===== src/rtl/matrix_scan_ctrl.sv =====
// matrix_scan_ctrl: scan controller for a row-multiplexed LED matrix panel.
// Shifts COLS pixels per row and bit-plane, then blanks, latches and displays.
// Rows advance after all PLANES planes. The scroll offset advances once per frame.
//
// Ports:
//   clk        - sole clock, posedge
//   reset      - asynchronous, active-high
//   enable     - run request, sampled in IDLE and at frame end
//   sclk       - panel shift clock
//   latch      - panel data latch strobe
//   blank      - panel output disable (1 = dark)
//   row_addr   - current scan row
//   col_addr   - column whose pixel data is on the shift bus
//   plane      - current bit-plane
//   offset     - horizontal scroll offset for the pixel source
//   frame_done - one-cycle pulse on the last display cycle of a frame
//
// Build option: define MATRIX_SCAN_BCM_EN for binary-coded modulation.
// With it, DISPLAY lasts DIV*2^plane cycles. Without it, DISPLAY lasts DIV cycles.
//
// All outputs are registered from the current state and counters.
// They therefore trail the internal FSM by one cycle.
module matrix_scan_ctrl #(
  parameter int unsigned COLS   = 32,
  parameter int unsigned ROWS   = 8,
  parameter int unsigned PLANES = 4,
  parameter int unsigned DIV    = 4
) (
  input  logic                                      clk,
  input  logic                                      reset,
  input  logic                                      enable,
  output logic                                      sclk,
  output logic                                      latch,
  output logic                                      blank,
  output logic [$clog2(ROWS)-1:0]                   row_addr,
  output logic [$clog2(COLS)-1:0]                   col_addr,
  output logic [(PLANES > 1 ? $clog2(PLANES) : 1)-1:0] plane,
  output logic [$clog2(COLS)-1:0]                   offset,
  output logic                                      frame_done
);

  localparam int unsigned ROW_W   = $clog2(ROWS);
  localparam int unsigned COL_W   = $clog2(COLS);
  localparam int unsigned PLANE_W = (PLANES > 1) ? $clog2(PLANES) : 1;
`ifdef MATRIX_SCAN_BCM_EN
  localparam int unsigned DISP_MAX = DIV << (PLANES - 1);
`else
  localparam int unsigned DISP_MAX = DIV;
`endif
  localparam int unsigned TICK_W  = (DISP_MAX > 1) ? $clog2(DISP_MAX) : 1;

  typedef enum logic [2:0] {
    IDLE, SHIFT_LO, SHIFT_HI, BLANK, LATCH, DISPLAY
  } state_t;

  state_t               state_q, state_d;
  logic [TICK_W-1:0]    tick_q, tick_d;
  logic [COL_W-1:0]     col_q, col_d;
  logic [ROW_W-1:0]     row_q, row_d;
  logic [PLANE_W-1:0]   plane_q, plane_d;
  logic [COL_W-1:0]     off_q, off_d;
  logic                 frame_end_c;
  logic                 phase_last_c;
  logic                 disp_last_c;

  // End of a DIV-cycle phase, and end of the display window for the current plane.
  assign phase_last_c = (tick_q == TICK_W'(DIV - 1));
`ifdef MATRIX_SCAN_BCM_EN
  assign disp_last_c  = (tick_q == TICK_W'((DIV << plane_q) - 1));
`else
  assign disp_last_c  = phase_last_c;
`endif

  // State and counter registers.
  always_ff @(posedge clk or posedge reset) begin
    if (reset) begin
      state_q <= IDLE;
      tick_q  <= '0;
      col_q   <= '0;
      row_q   <= '0;
      plane_q <= '0;
      off_q   <= '0;
    end else begin
      state_q <= state_d;
      tick_q  <= tick_d;
      col_q   <= col_d;
      row_q   <= row_d;
      plane_q <= plane_d;
      off_q   <= off_d;
    end
  end

  // Next-state and counter update logic.
  always_comb begin
    state_d     = state_q;
    tick_d      = tick_q + TICK_W'(1);
    col_d       = col_q;
    row_d       = row_q;
    plane_d     = plane_q;
    off_d       = off_q;
    frame_end_c = 1'b0;
    case (state_q)
      IDLE: begin
        tick_d = '0;
        if (enable) state_d = SHIFT_LO;
      end
      SHIFT_LO: begin
        if (phase_last_c) begin
          tick_d  = '0;
          state_d = SHIFT_HI;
        end
      end
      SHIFT_HI: begin
        if (phase_last_c) begin
          tick_d = '0;
          if (col_q == COL_W'(COLS - 1)) begin
            col_d   = '0;
            state_d = BLANK;
          end else begin
            col_d   = col_q + COL_W'(1);
            state_d = SHIFT_LO;
          end
        end
      end
      BLANK: begin
        if (phase_last_c) begin
          tick_d  = '0;
          state_d = LATCH;
        end
      end
      LATCH: begin
        if (phase_last_c) begin
          tick_d  = '0;
          state_d = DISPLAY;
        end
      end
      DISPLAY: begin
        if (disp_last_c) begin
          tick_d  = '0;
          state_d = SHIFT_LO;
          if (plane_q == PLANE_W'(PLANES - 1)) begin
            plane_d = '0;
            if (row_q == ROW_W'(ROWS - 1)) begin
              row_d       = '0;
              off_d       = (off_q == COL_W'(COLS - 1)) ? '0 : off_q + COL_W'(1);
              frame_end_c = 1'b1;
              // Enable is only honoured at a frame boundary.
              if (!enable) state_d = IDLE;
            end else begin
              row_d = row_q + ROW_W'(1);
            end
          end else begin
            plane_d = plane_q + PLANE_W'(1);
          end
        end
      end
      default: begin
        state_d = IDLE;
        tick_d  = '0;
      end
    endcase
  end

  // Registered panel outputs, decoded from the current state.
  always_ff @(posedge clk or posedge reset) begin
    if (reset) begin
      sclk       <= 1'b0;
      latch      <= 1'b0;
      blank      <= 1'b1;
      frame_done <= 1'b0;
      row_addr   <= '0;
      col_addr   <= '0;
      plane      <= '0;
      offset     <= '0;
    end else begin
      sclk       <= (state_q == SHIFT_HI);
      latch      <= (state_q == LATCH);
      blank      <= (state_q != DISPLAY);
      frame_done <= frame_end_c;
      row_addr   <= row_q;
      col_addr   <= col_q;
      plane      <= plane_q;
      offset     <= off_q;
    end
  end

endmodule


===== config.mk =====
export PLATFORM = asap7
export DESIGN_NAME = matrix_scan_ctrl
export DESIGN_NICKNAME = d
export VERILOG_FILES = /design/src/rtl/matrix_scan_ctrl.sv
export SDC_FILE = /design/constraint.sdc
export NUM_CORES = 1
export LEC_CHECK = 0
export ABC_AREA = 0
export BUFFER_PORTS_ARGS = -buffer_cell BUFx2_ASAP7_75t_R
export CAP_MARGIN = 20
export CORE_ASPECT_RATIO = 0.5
export CORE_MARGIN = 1
export CORE_UTILIZATION = 35
export CORNER = TC
export DETAILED_ROUTE_END_ITERATION = 10
export GPL_ROUTABILITY_DRIVEN = 0
export PLACE_DENSITY = 0.58
export SYNTH_ARGS = -nofsm -noshare
export SYNTH_HDL_FRONTEND = slang
export SYNTH_SLANG_ARGS = --single-unit

===== constraint.sdc =====
# times in ps, capacitances in fF
create_clock -name clk -period 357 [get_ports clk]
set_clock_uncertainty 20 [all_clocks]
set_input_delay 53.55 -clock clk [delete_from_list [all_inputs] [get_ports clk]]
set_output_delay 53.55 -clock clk [all_outputs]
set_load 5 [all_outputs]

=== Word-level counts from Yosys, hierarchy flattened ===
Cells that the tools add are included.

* Flip-flop bits (word level): 39
* Input bits: 3
* Word-level logic and storage cells: 64

* $add $sub $neg: 5
* Equality and inequality tests: 17
* Multiplexer cells: 21
* Reduce and logical (&&, ||, !) cells: 7

{| class="wikitable"
|+ Operators with widths
! cell !! number
|-
| 3-bit 2-to-1 mux || 7
|-
| 3-bit case mux with 6 select lines || 1
|-
| 2-bit != test (second input constant) || 6
|-
| 5-bit by 1-bit adder with 5-bit output (second input constant) || 2
|-
| 5-bit equality test (second input constant) || 2
|-
| 5-bit 2-to-1 mux || 2
|-
| 3-bit equality test (second input constant) || 3
|-
| 2-bit 2-to-1 mux || 4
|-
| 1-bit 2-to-1 mux || 7
|-
| 3-bit by 2-bit equality test with 1-bit output (second input constant) || 2
|-
| 6-bit AND reduction || 1
|-
| 5-bit OR reduction || 1
|-
| 2-bit by 1-bit adder with 2-bit output (second input constant) || 2
|-
| 2-bit equality test (second input constant) || 2
|-
| 2-bit AND reduction || 2
|-
| 4-bit AND reduction || 1
|-
| 3-bit by 1-bit adder with 3-bit output (second input constant) || 1
|-
| 3-bit by 1-bit equality test with 1-bit output (second input constant) || 1
|-
| 3-bit zero test || 1
|-
| 3-bit != test (second input constant) || 1
|-
| 3-bit AND reduction || 1
|}

=== Logic depth before layout (Yosys ltp) ===
Gate-level depths: netlist (run 1).

* Depth after elaboration: 5
* Gate-level depth with buffers: 6
* Depth with buffers taken out: 4

=== Worst setup path before layout (run 1) ===
Ideal clock, no wire load.

* Path kind: flip-flop to flip-flop
* From: register tick_q[0]
* To: register row_q[2]
* Data arrival time: 230.4 ps
* Required time: 312.7 ps
* Path slack: 82.3 ps
* Stages on the path, launching flop included: 6
* Clock period less this slack: 274.7 ps
* Cell sequence: DFFASRHQNx1 OR2x2 OR4x1 BUFx6f OR5x1 XNOR2x1

* Longest elaborated chain between the ends: 2

{| class="wikitable"
|+ RTL lines
! item !! RTL line !! RTL
|-
| start, declared || 57 || <nowiki>logic [TICK_W-1:0] tick_q, tick_d;</nowiki>
|-
| start signal, assigned || 85 || <nowiki>tick_q <= tick_d;</nowiki>
|-
| 2-bit equality test || 67 || <nowiki>assign phase_last_c = (tick_q == TICK_W'(DIV - 1));</nowiki>
|-
| 3-bit AND reduction (no line) || -- ||
|-
| end signal, assigned || 87 || <nowiki>row_q <= row_d;</nowiki>
|-
| end, declared || 59 || <nowiki>logic [ROW_W-1:0] row_q, row_d;</nowiki>
|}

No other way between the ends.
A chain may end at the register's enable or synchronous reset.

=== Worst setup path in the final report (run 1) ===
* From: register tick_q[0]
* To: register off_q[4]

* Longest elaborated chain between the ends: 2

{| class="wikitable"
|+ RTL lines
! item !! RTL line !! RTL
|-
| 2-bit equality test || 67 ||
|-
| 4-bit AND reduction (no line) || -- ||
|-
| end signal, assigned || 82 || <nowiki>off_q <= '0;</nowiki>
|-
| end signal, assigned || 89 || <nowiki>off_q <= off_d;</nowiki>
|-
| end, declared || 61 || <nowiki>logic [COL_W-1:0] off_q, off_d;</nowiki>
|}

No other way between the ends.

==> results of run 1 <==
## Yosys cell counts (all sizes together), types with 2 or more instances
cell type / count / area, sq um
DFFASRHQN: 39 / 14.8
INV: 38 / 1.68
XNOR2: 14 / 2.30
OR3: 9 / 0.787
AND2: 6 / 0.525
NOR2: 5 / 0.437
OR4: 4 / 0.408
OR5: 4 / 0.467
OA21: 3 / 0.306
AND3: 2 / 0.175
AO21: 2 / 0.175
BUF: 2 / 0.292
OR2: 2 / 0.175
## power breakdown
group | internal (uW) | switching [uW] | total [uW]
Clock | 46.4 | 40.4 | 86.8
Sequential | 111 | 18.9 | 130
Combinational | 44.0 | 48.8 | 92.8
Total | 202 | 108 | 310
## worst paths after layout
check | from | end | slack [ps] | cells after the start
worst max-delay path | tick_q[0] | off_q[4] | 65 | 4
min in group clk | enable | state_q[0] | 29 | 3
worst min-delay path | reset | latch | 3 | 2
worst max register to register | tick_q[0] | off_q[4] | 65 | 4
worst min register to register | off_q[4] | offset[4] | 33 | 1
max in group asynchronous | reset | row_addr[2] | 215 | 3
## critical path: cells and delay by family, from the launching register on
family,cells,cell delay [ps]
XOR/XNOR,1,14
flip-flops,1,77
AND/OR/NAND/NOR,3,161
## cell type report
cell class                      count  area [sq um]
Sequential cell                    39          14.8
Fill cell                         324          36.7
Inverter                           38          1.68
Multi-Input combinational cell     56          6.50
Timing Repair Buffer               23          1.71
Tie cell                           39          1.71
Tap cell                           42          1.22
Clock buffer                        7         0.889
## registers in the layout (all words and copies together) (netlist names), 3 cells and up
name,flops
col_addr,5
col_q,5
off_q,5
offset,5
row_addr,3
row_q,3
state_q,3
## per-stage QoR
stage               util [%]  hold WS [ps]
floorplan                  -          32.2
global placement        42.3          33.7
detailed placement      42.3          34.3
CTS                     43.7          3.99
global route            43.7          5.84
finish                  43.7          2.71
## cells by family (layout without fill, tap and decap cells)
| logic type | Yosys count | in the layout | synth area share (%) |
|---|---|---|---|
| buf+inv | 40 | 68 | 8.45 |
| flops | 39 | 39 | 63.5 |
| simple gates | 33 | 33 | 13.1 |
| other cells | 1 | 39 | 0.188 |
| compound gates | 8 | 8 | 4.19 |
| xor+xnor | 15 | 15 | 10.6 |
## layer usage
| layer | wire [um] | up-vias | track usage (%) |
|---|---|---|---|
| M1 | - | 497 | - |
| M3 | 167 | 50 | 8.25 |
| M6 | 0 | 0 | 0 |
| M4 | 21 | 21 | 1.72 |
| M5 | 17 | 0 | 2.28 |
| M7 | 0 | - | 0 |
| M2 | 120 | 721 | 8.72 |
==> metrics.csv, run 1 <==
metric;value;unit
cts_buffers;5;
die_h;7.77;um
avgRoutedWirePerCell;1.34;um
drive_gt1_share;26.7;%
drv_slew;0;
total_power;310;uW
cts_sinks;39;
hold_path.class;input port to async pin;
grt_max_degree;26;
io_pins;22;
worst_slack;65.0;ps
crit_fanout;10;
ctsHoldBuffers;0;
avgSynthCellArea;0.171;sq um
synth_cell_types;21;
track_usage;4.24;%
rsz0062_at_grt;false;
layout_common_cells;DFFASRHQNx1, TIEHIx1, INVx1;
ir_drop;0.00309;V
post-route-cell-area;28.5;sq um
core.rowCount;21;
fmax;3.42;GHz
placeableCoreArea;65.2;sq um
slowest_stage;DFFASRHQNx1;
initial_core_util;35.7;%
synthCells;136;
cts.clk_slew.worst_paths;22;ps
ys_seq_area_share;63.5;%
post-dp-hpwl;239;um
end_kind;register;
async_reset_ff_share;100;%
syn_to_final_growth;22.3;%
n_antenna_cell;0;
required;375;ps
tightest_slew;125;ps
die_width;13.5;um
yosysWarnings;1;
cts_setup_buffers;0;
grt-ovfl-total;0;
grt_pass1_vias;1280;
num_vias;1289;
nets;205;
grt_pass1_wl;560;um
pre_cts_slack;65.3;ps
tns;0;ps
ant_nets;0;
p_leak;0.0182;uW
finalWirelength;327;um
drt-vias-per-instance;5.28;
path_class;register to register;
hold_viol_final;0;
drc;0;
cp_cell_sequence;OR2x2 -> OR4x1 -> OR5x1 -> XNOR2x1;
max_slew_margin;61.0;%
finalSetupViolations;0;
finalCriticalPeriod;292;ps
portBuffers;21;
synth.cell_area;23.3;sq um
critPathMaxStageDelay;77;ps
drt_iter0_drc;48;
dieArea;105;sq um
root_buffer;BUFx4;
htreeDepth;2;
power_density;10900;nW/um^2
dpl-instance-area;27.6;sq um
status;finished, final reports clean;
dp.cells;237;
ys_ff_latch;39;
cts_tree;done;
start_kind;register;
crit_arrival;310;ps
dr.pass1.iters;3;
clock_path_buffers;2;
clk_latency;55;ps
fin_cells;244;
cts_resized;0;
drv_cap;0;
synthFlopType;DFFASRHQNx1;
fin_crit_sh;81.8;%
No activity file was read; power rests on OpenSTA's default activity.
==> inputs of run 2 (changes only) <==
clock period = 280 ps   (was 357 ps; I/O delays follow)
==> run 2 against run 1 <==
  * Clock power grew 20%
  * Via count is essentially flat
  * Critical endpoint is now row_q[2]
  * Clock-buffer cell count grew 1
  * Largest cell class unchanged
  * Global-route usage shrank 0.12 points
  * Die area is the same
  * Worst hold slack gained 2.8 ps
  * Cell area grew 2.0%
==> metrics.csv, run 2 (synthesized netlist as in run 1, its figures left out) <==
metric;value;unit;change
status;finished, final reports clean;;
total_power;401;uW;+29%
die_width;13.5;um;unchanged
drive_gt1_share;29.5;%;+2.8 points
drv_slew;0;;unchanged
r2r_slack;13;ps;-52 ps
rr_worst_depth;4;;unchanged
ctsHoldBuffers;0;;unchanged
track_usage;4.11;%;-0.12 points
dieArea;105;sq um;unchanged
layout_common_cells;DFFASRHQNx1, TIEHIx1, INVx1;;
power_density;13800;nW/um^2;+27%
tightest_slew;111;ps;-13.4 ps
clock_path_buffers;2;;unchanged
initial_core_util;35.7;%;unchanged
portBuffers;21;;unchanged
drt-vias-per-instance;5.11;;-3.2%
cts_resized;0;;unchanged
clk_latency;54;ps;about the same
finalCriticalPeriod;267;ps;-25.1 ps
root_buffer;BUFx4;;
drt_iter0_drc;33;;-31%
io_pins;22;;unchanged
required;297;ps;-78 ps
crit_fanout;9;;-1
post-dp-hpwl;235;um;-1.3%
end_kind;register;;
ant_nets;0;;unchanged
grt_pass1_vias;1271;;-0.70%
die_h;7.77;um;unchanged
grt_pass1_wl;545;um;-2.7%
cp_cell_sequence;OR2x2 -> OR4x1 -> OR5x1 -> XNOR2x1;;
drc;0;;unchanged
max_slew_margin;65.2;%;+4.2 points
finalSetupViolations;0;;unchanged
r2r_end;row_q[2];;
hold_viol_final;0;;unchanged
fin_crit_sh;95.3;%;+14 points
slowest_stage;DFFASRHQNx1;;
hold_path.class;input port to async pin;;
start_kind;register;;
rsz0062_at_grt;false;;
cts.clk_slew.worst_paths;22;ps;about the same
n_antenna_cell;0;;unchanged
fmax;3.75;GHz;+9.4%
core.rowCount;21;;unchanged
htreeDepth;2;;unchanged
r2r_start;tick_q[1];;
grt_max_degree;40;;+54%
finalWirelength;316;um;-3.4%
nets;212;;+3.4%
avgRoutedWirePerCell;1.25;um;-6.4%
placeableCoreArea;65.2;sq um;unchanged
dr.pass1.iters;3;;unchanged
cts_buffers;5;;unchanged
drv_cap;0;;unchanged
syn_to_final_growth;24.8;%;
tns;0;ps;unchanged
cts_setup_buffers;0;;unchanged
cts_sinks;39;;unchanged
cts_tree;done;;
num_vias;1288;;-0.078%
p_leak;0.0193;uW;+5.9%
grt-ovfl-total;0;;unchanged
ir_drop;0.00379;V;+23%
critPathMaxStageDelay;63;ps;-15 ps
path_class;register to register;;
crit_arrival;284;ps;-26 ps
==> run 2: cell types whose count changed in the layout (fill, tap and decap cells not counted) <==
cell   previous run  this run
BUFx3             2         9
BUFx2            21        23
BUFx8             1         0
==> run 2: power breakdown <==
group / total, uW / leakage [uW] / internal, uW / switching [uW]
Combinational: 139 / 0.0124 / 66.2 / 72.6
Sequential: 158 / 0.00578 / 142 / 15.9
Clock: 104 / 0.00104 / 54.2 / 49.8
==> run 2: cell type report <==
cell class	count	area (sq um)
clock buffer	8	0.860
fill	327	36.1
tie	39	1.71
inverter	38	1.68
timing repair buffer	30	2.32
sequential	39	14.8
tap	42	1.22
multi-input combinational	56	6.50
==> run 2: layer usage <==
layer  share of wire [%]  wire (um)  up-vias  global-route usage, %
M7                     0          0        -                      0
M6                     0          0        0                      0
M5                   4.1         13        0                   1.81
M4                   7.0         22       19                   1.72
M3                    51        162       52                   8.63
M2                    37        118      705                   8.08
M1                     -          -      512                      -
==> run 2: metrics by stage <==
step	hold slack, ps	util (%)	instances	cell area [sq um]	setup WS (ps)
4_1_cts	6.16	44.6	252	29.1	11.8
3_3_place_gp	33.8	43.3	244	28.2	15.7
3_5_place_dp	34.7	43.3	244	28.2	10.8
5_1_grt	8.65	44.6	252	29.1	6.25
2_1_floorplan	32.2	-	174	25.0	5.32
6_report	5.54	44.6	252	29.1	13.1
==> run 2: worst max-delay path by stage <==
| stage | depth (start not counted) | end | start |
|---|---|---|---|
| floorplan | 5 | row_q[2] | tick_q[0] |
| global placement | 4 | row_q[2] | tick_q[1] |
| detailed placement | 4 | off_q[4] | tick_q[1] |
| CTS | 4 | off_q[4] | tick_q[1] |
| global route | 4 | row_q[2] | tick_q[1] |
| finish | 4 | row_q[2] | tick_q[1] |
==> run 2: worst max-delay path, delay by kind of cell, from the launching register on <==
family | cells | cell delay, ps
xor+xnor | 1 | 14
simple gates | 3 | 151
flops | 1 | 63
==> inputs of run 3 (changes only) <==
ABC_AREA = 1   (was 0)
==> run 3 against run 2 <==
  * Sequential share of layout area down 6.1 points
  * Combinational power down 94%
  * Sequential cell count unchanged
  * Total power down 44%
  * Final cell count up 14%
  * Critical endpoint is now col_q[1]
  * Largest power group is now the clock network
==> metrics.csv, run 3 <==
metric;value;unit;change
finalCriticalPeriod;262;ps;-4.45 ps
grt_max_degree;22;;-45%
synth_cell_types;26;;+24%
total_power;222;uW;-44%
drt-vias-per-instance;5.23;;+2.3%
synth.cell_area;27.6;sq um;+19%
drv_slew;0;;unchanged
finalSetupViolations;0;;unchanged
worst_slack;17.5;ps;+4.45 ps
track_usage;4.36;%;+0.24 points
ant_nets;0;;unchanged
startpoint;state_q[2];;
highest_layer;M5;;
power_density;6730;nW/um^2;-51%
synthFlopType;DFFASRHQNx1;;
grt_pass1_wl;666;um;+22%
drv_cap;0;;unchanged
end_kind;register;;
cts_buffers;5;;unchanged
max_slew_margin;72.3;%;+7.1 points
rsz0062_at_grt;false;;
crit_arrival;281;ps;-3 ps
synth_area_leaders;DFFASRHQNx1, OAI21x1, INVx1;;
n_antenna_cell;0;;unchanged
avgRoutedWirePerCell;1.34;um;+6.6%
finalWirelength;385;um;+22%
fin_crit_sh;93.7;%;-1.6 points
clk_latency;56;ps;about the same
grt-ovfl-total;0;;unchanged
hold_path.class;input port to async pin;;
tightest_slew;88.7;ps;-22.7 ps
cts_setup_buffers;0;;unchanged
clock_path_buffers;2;;unchanged
die_h;8.28;um;+6.6%
initial_core_util;37.1;%;+1.4 points
yosys.area.top_type_share;53.5;%;-9.9 points
num_vias;1506;;+17%
io_pins;22;;unchanged
wl_m2;153;um;+30%
synthCells;173;;+27%
fmax;3.81;GHz;+1.7%
ys_ff_latch;39;;unchanged
tns;0;ps;unchanged
route.m4.wl;18;um;-18%
path_class;register to register;;
nets;247;;+17%
placeableCoreArea;74.4;sq um;+14%
final_common_cell;INVx1;;
synth_common_cells;INVx1, DFFASRHQNx1, OAI21x1;;
m3_length;194;um;+20%
portBuffers;21;;unchanged
cts_resized;0;;unchanged
ctsHoldBuffers;2;;+2
yosysTopAreaCell;DFFASRHQNx1;;
die_width;14.6;um;+7.6%
r2r_start;state_q[2];;
async_reset_ff_share;100;%;unchanged
required;299;ps;+2 ps
core.rowCount;22;;+4.8%
cts_tree;done;;
grt_pass1_vias;1521;;+20%
yosysMostFrequentCell;INVx1;;
root_buffer;BUFx4;;
ys_seq_area_share;53.5;%;-9.9 points
drive_gt1_share;26.2;%;-3.3 points
hold_viol_final;0;;unchanged
p_leak;0.0257;uW;+34%
crit_fanout;8;;-1
drc;0;;unchanged
start_kind;register;;
syn_to_final_growth;19.6;%;
dr.pass1.iters;2;;-1
post-dp-hpwl;297;um;+26%
drt_iter0_drc;30;;-9.1%
cts.clk_slew.worst_paths;23;ps;about the same
status;finished, final reports clean;;
pre_cts_slack;21.9;ps;+11.1 ps
htreeDepth;2;;unchanged
avgSynthCellArea;0.160;sq um;-6.8%
cts_sinks;39;;unchanged
ir_drop;0.00360;V;-5.1%
dieArea;121;sq um;+15%
yosysWarnings;1;;unchanged
layout_common_cells;INVx1, DFFASRHQNx1, TIEHIx1;;
==> run 3: cell count changes after synthesis, moves of 4 or more <==
cell     previous run  this run
OR3x1               9         0
NAND2x1             1         7
OR5x1               4         0
AND3x1              2         6
NOR2x1              5        14
AND2x2              6         2
XOR2x2              1        10
AOI21x1             0         4
XNOR2x1             4         0
INVx1              37        44
XNOR2x2            10         2
OR4x1               4         0
OAI21x1             1        21
==> run 3: layout make-up <==
| cell class | count | area, sq um |
|---|---|---|
| fill | 390 | 41.4 |
| tap | 44 | 1.28 |
| sequential | 39 | 14.8 |
| timing repair buffer | 31 | 2.38 |
| inverter | 47 | 2.25 |
| clock buffer | 7 | 0.889 |
| tie | 39 | 1.71 |
| multi-input combinational | 81 | 9.75 |
==> run 3: cell families after synthesis <==
| logic type | share of synthesized area, % |
|---|---|
| compound gates | 11.9 |
| buf+inv | 11.0 |
| simple gates | 15.1 |
| xor+xnor | 8.23 |
| other cells | 0.158 |
| flops | 53.5 |
==> run 3: per-stage QoR <==
stage | area (sq um) | hold slack (ps) | utilization, % | std cells
4_1_cts | 33.0 | 15.7 | 44.4 | 288
6_report | 33.0 | 15.4 | 44.4 | 288
3_3_place_gp | 32.0 | 39.8 | 43.0 | 279
3_5_place_dp | 32.0 | 39.8 | 43.0 | 279
2_1_floorplan | 29.3 | 36.6 | - | 211
5_1_grt | 33.0 | 17.3 | 44.4 | 288
==> run 3: power breakdown <==
part	internal (uW)	switching [uW]
combinational	1.41	7.48
clock	59.2	52.5
sequential	102	0
==> run 3: per-layer routing <==
metal  vias up  track usage (%)
M3          37             8.73
M6           0                0
M7           -                0
M1         601                -
M4          19             1.74
M5           0             1.87
M2         849             9.02
==> run 3: critical path, stage by stage (launching register included) <==
cell	delay, ps
DFFASRHQNx1	95
AND3x1	46
NAND2x2	30
NOR2x1	17
XOR2x2	35
==> run 3: path summary, 6_finish.rpt <==
check / endpoint / slack [ps] / cells past startpoint
setup / recovery: col_q[1] / 18 / 4
hold / removal: state_q[2] / 15 / 4
setup reg to reg: col_q[1] / 18 / 4
hold reg to reg: col_addr[1] / 39 / 1
max in group asynchronous: row_q[2] / 141 / 5
min in group clk: state_q[0] / 17 / 5
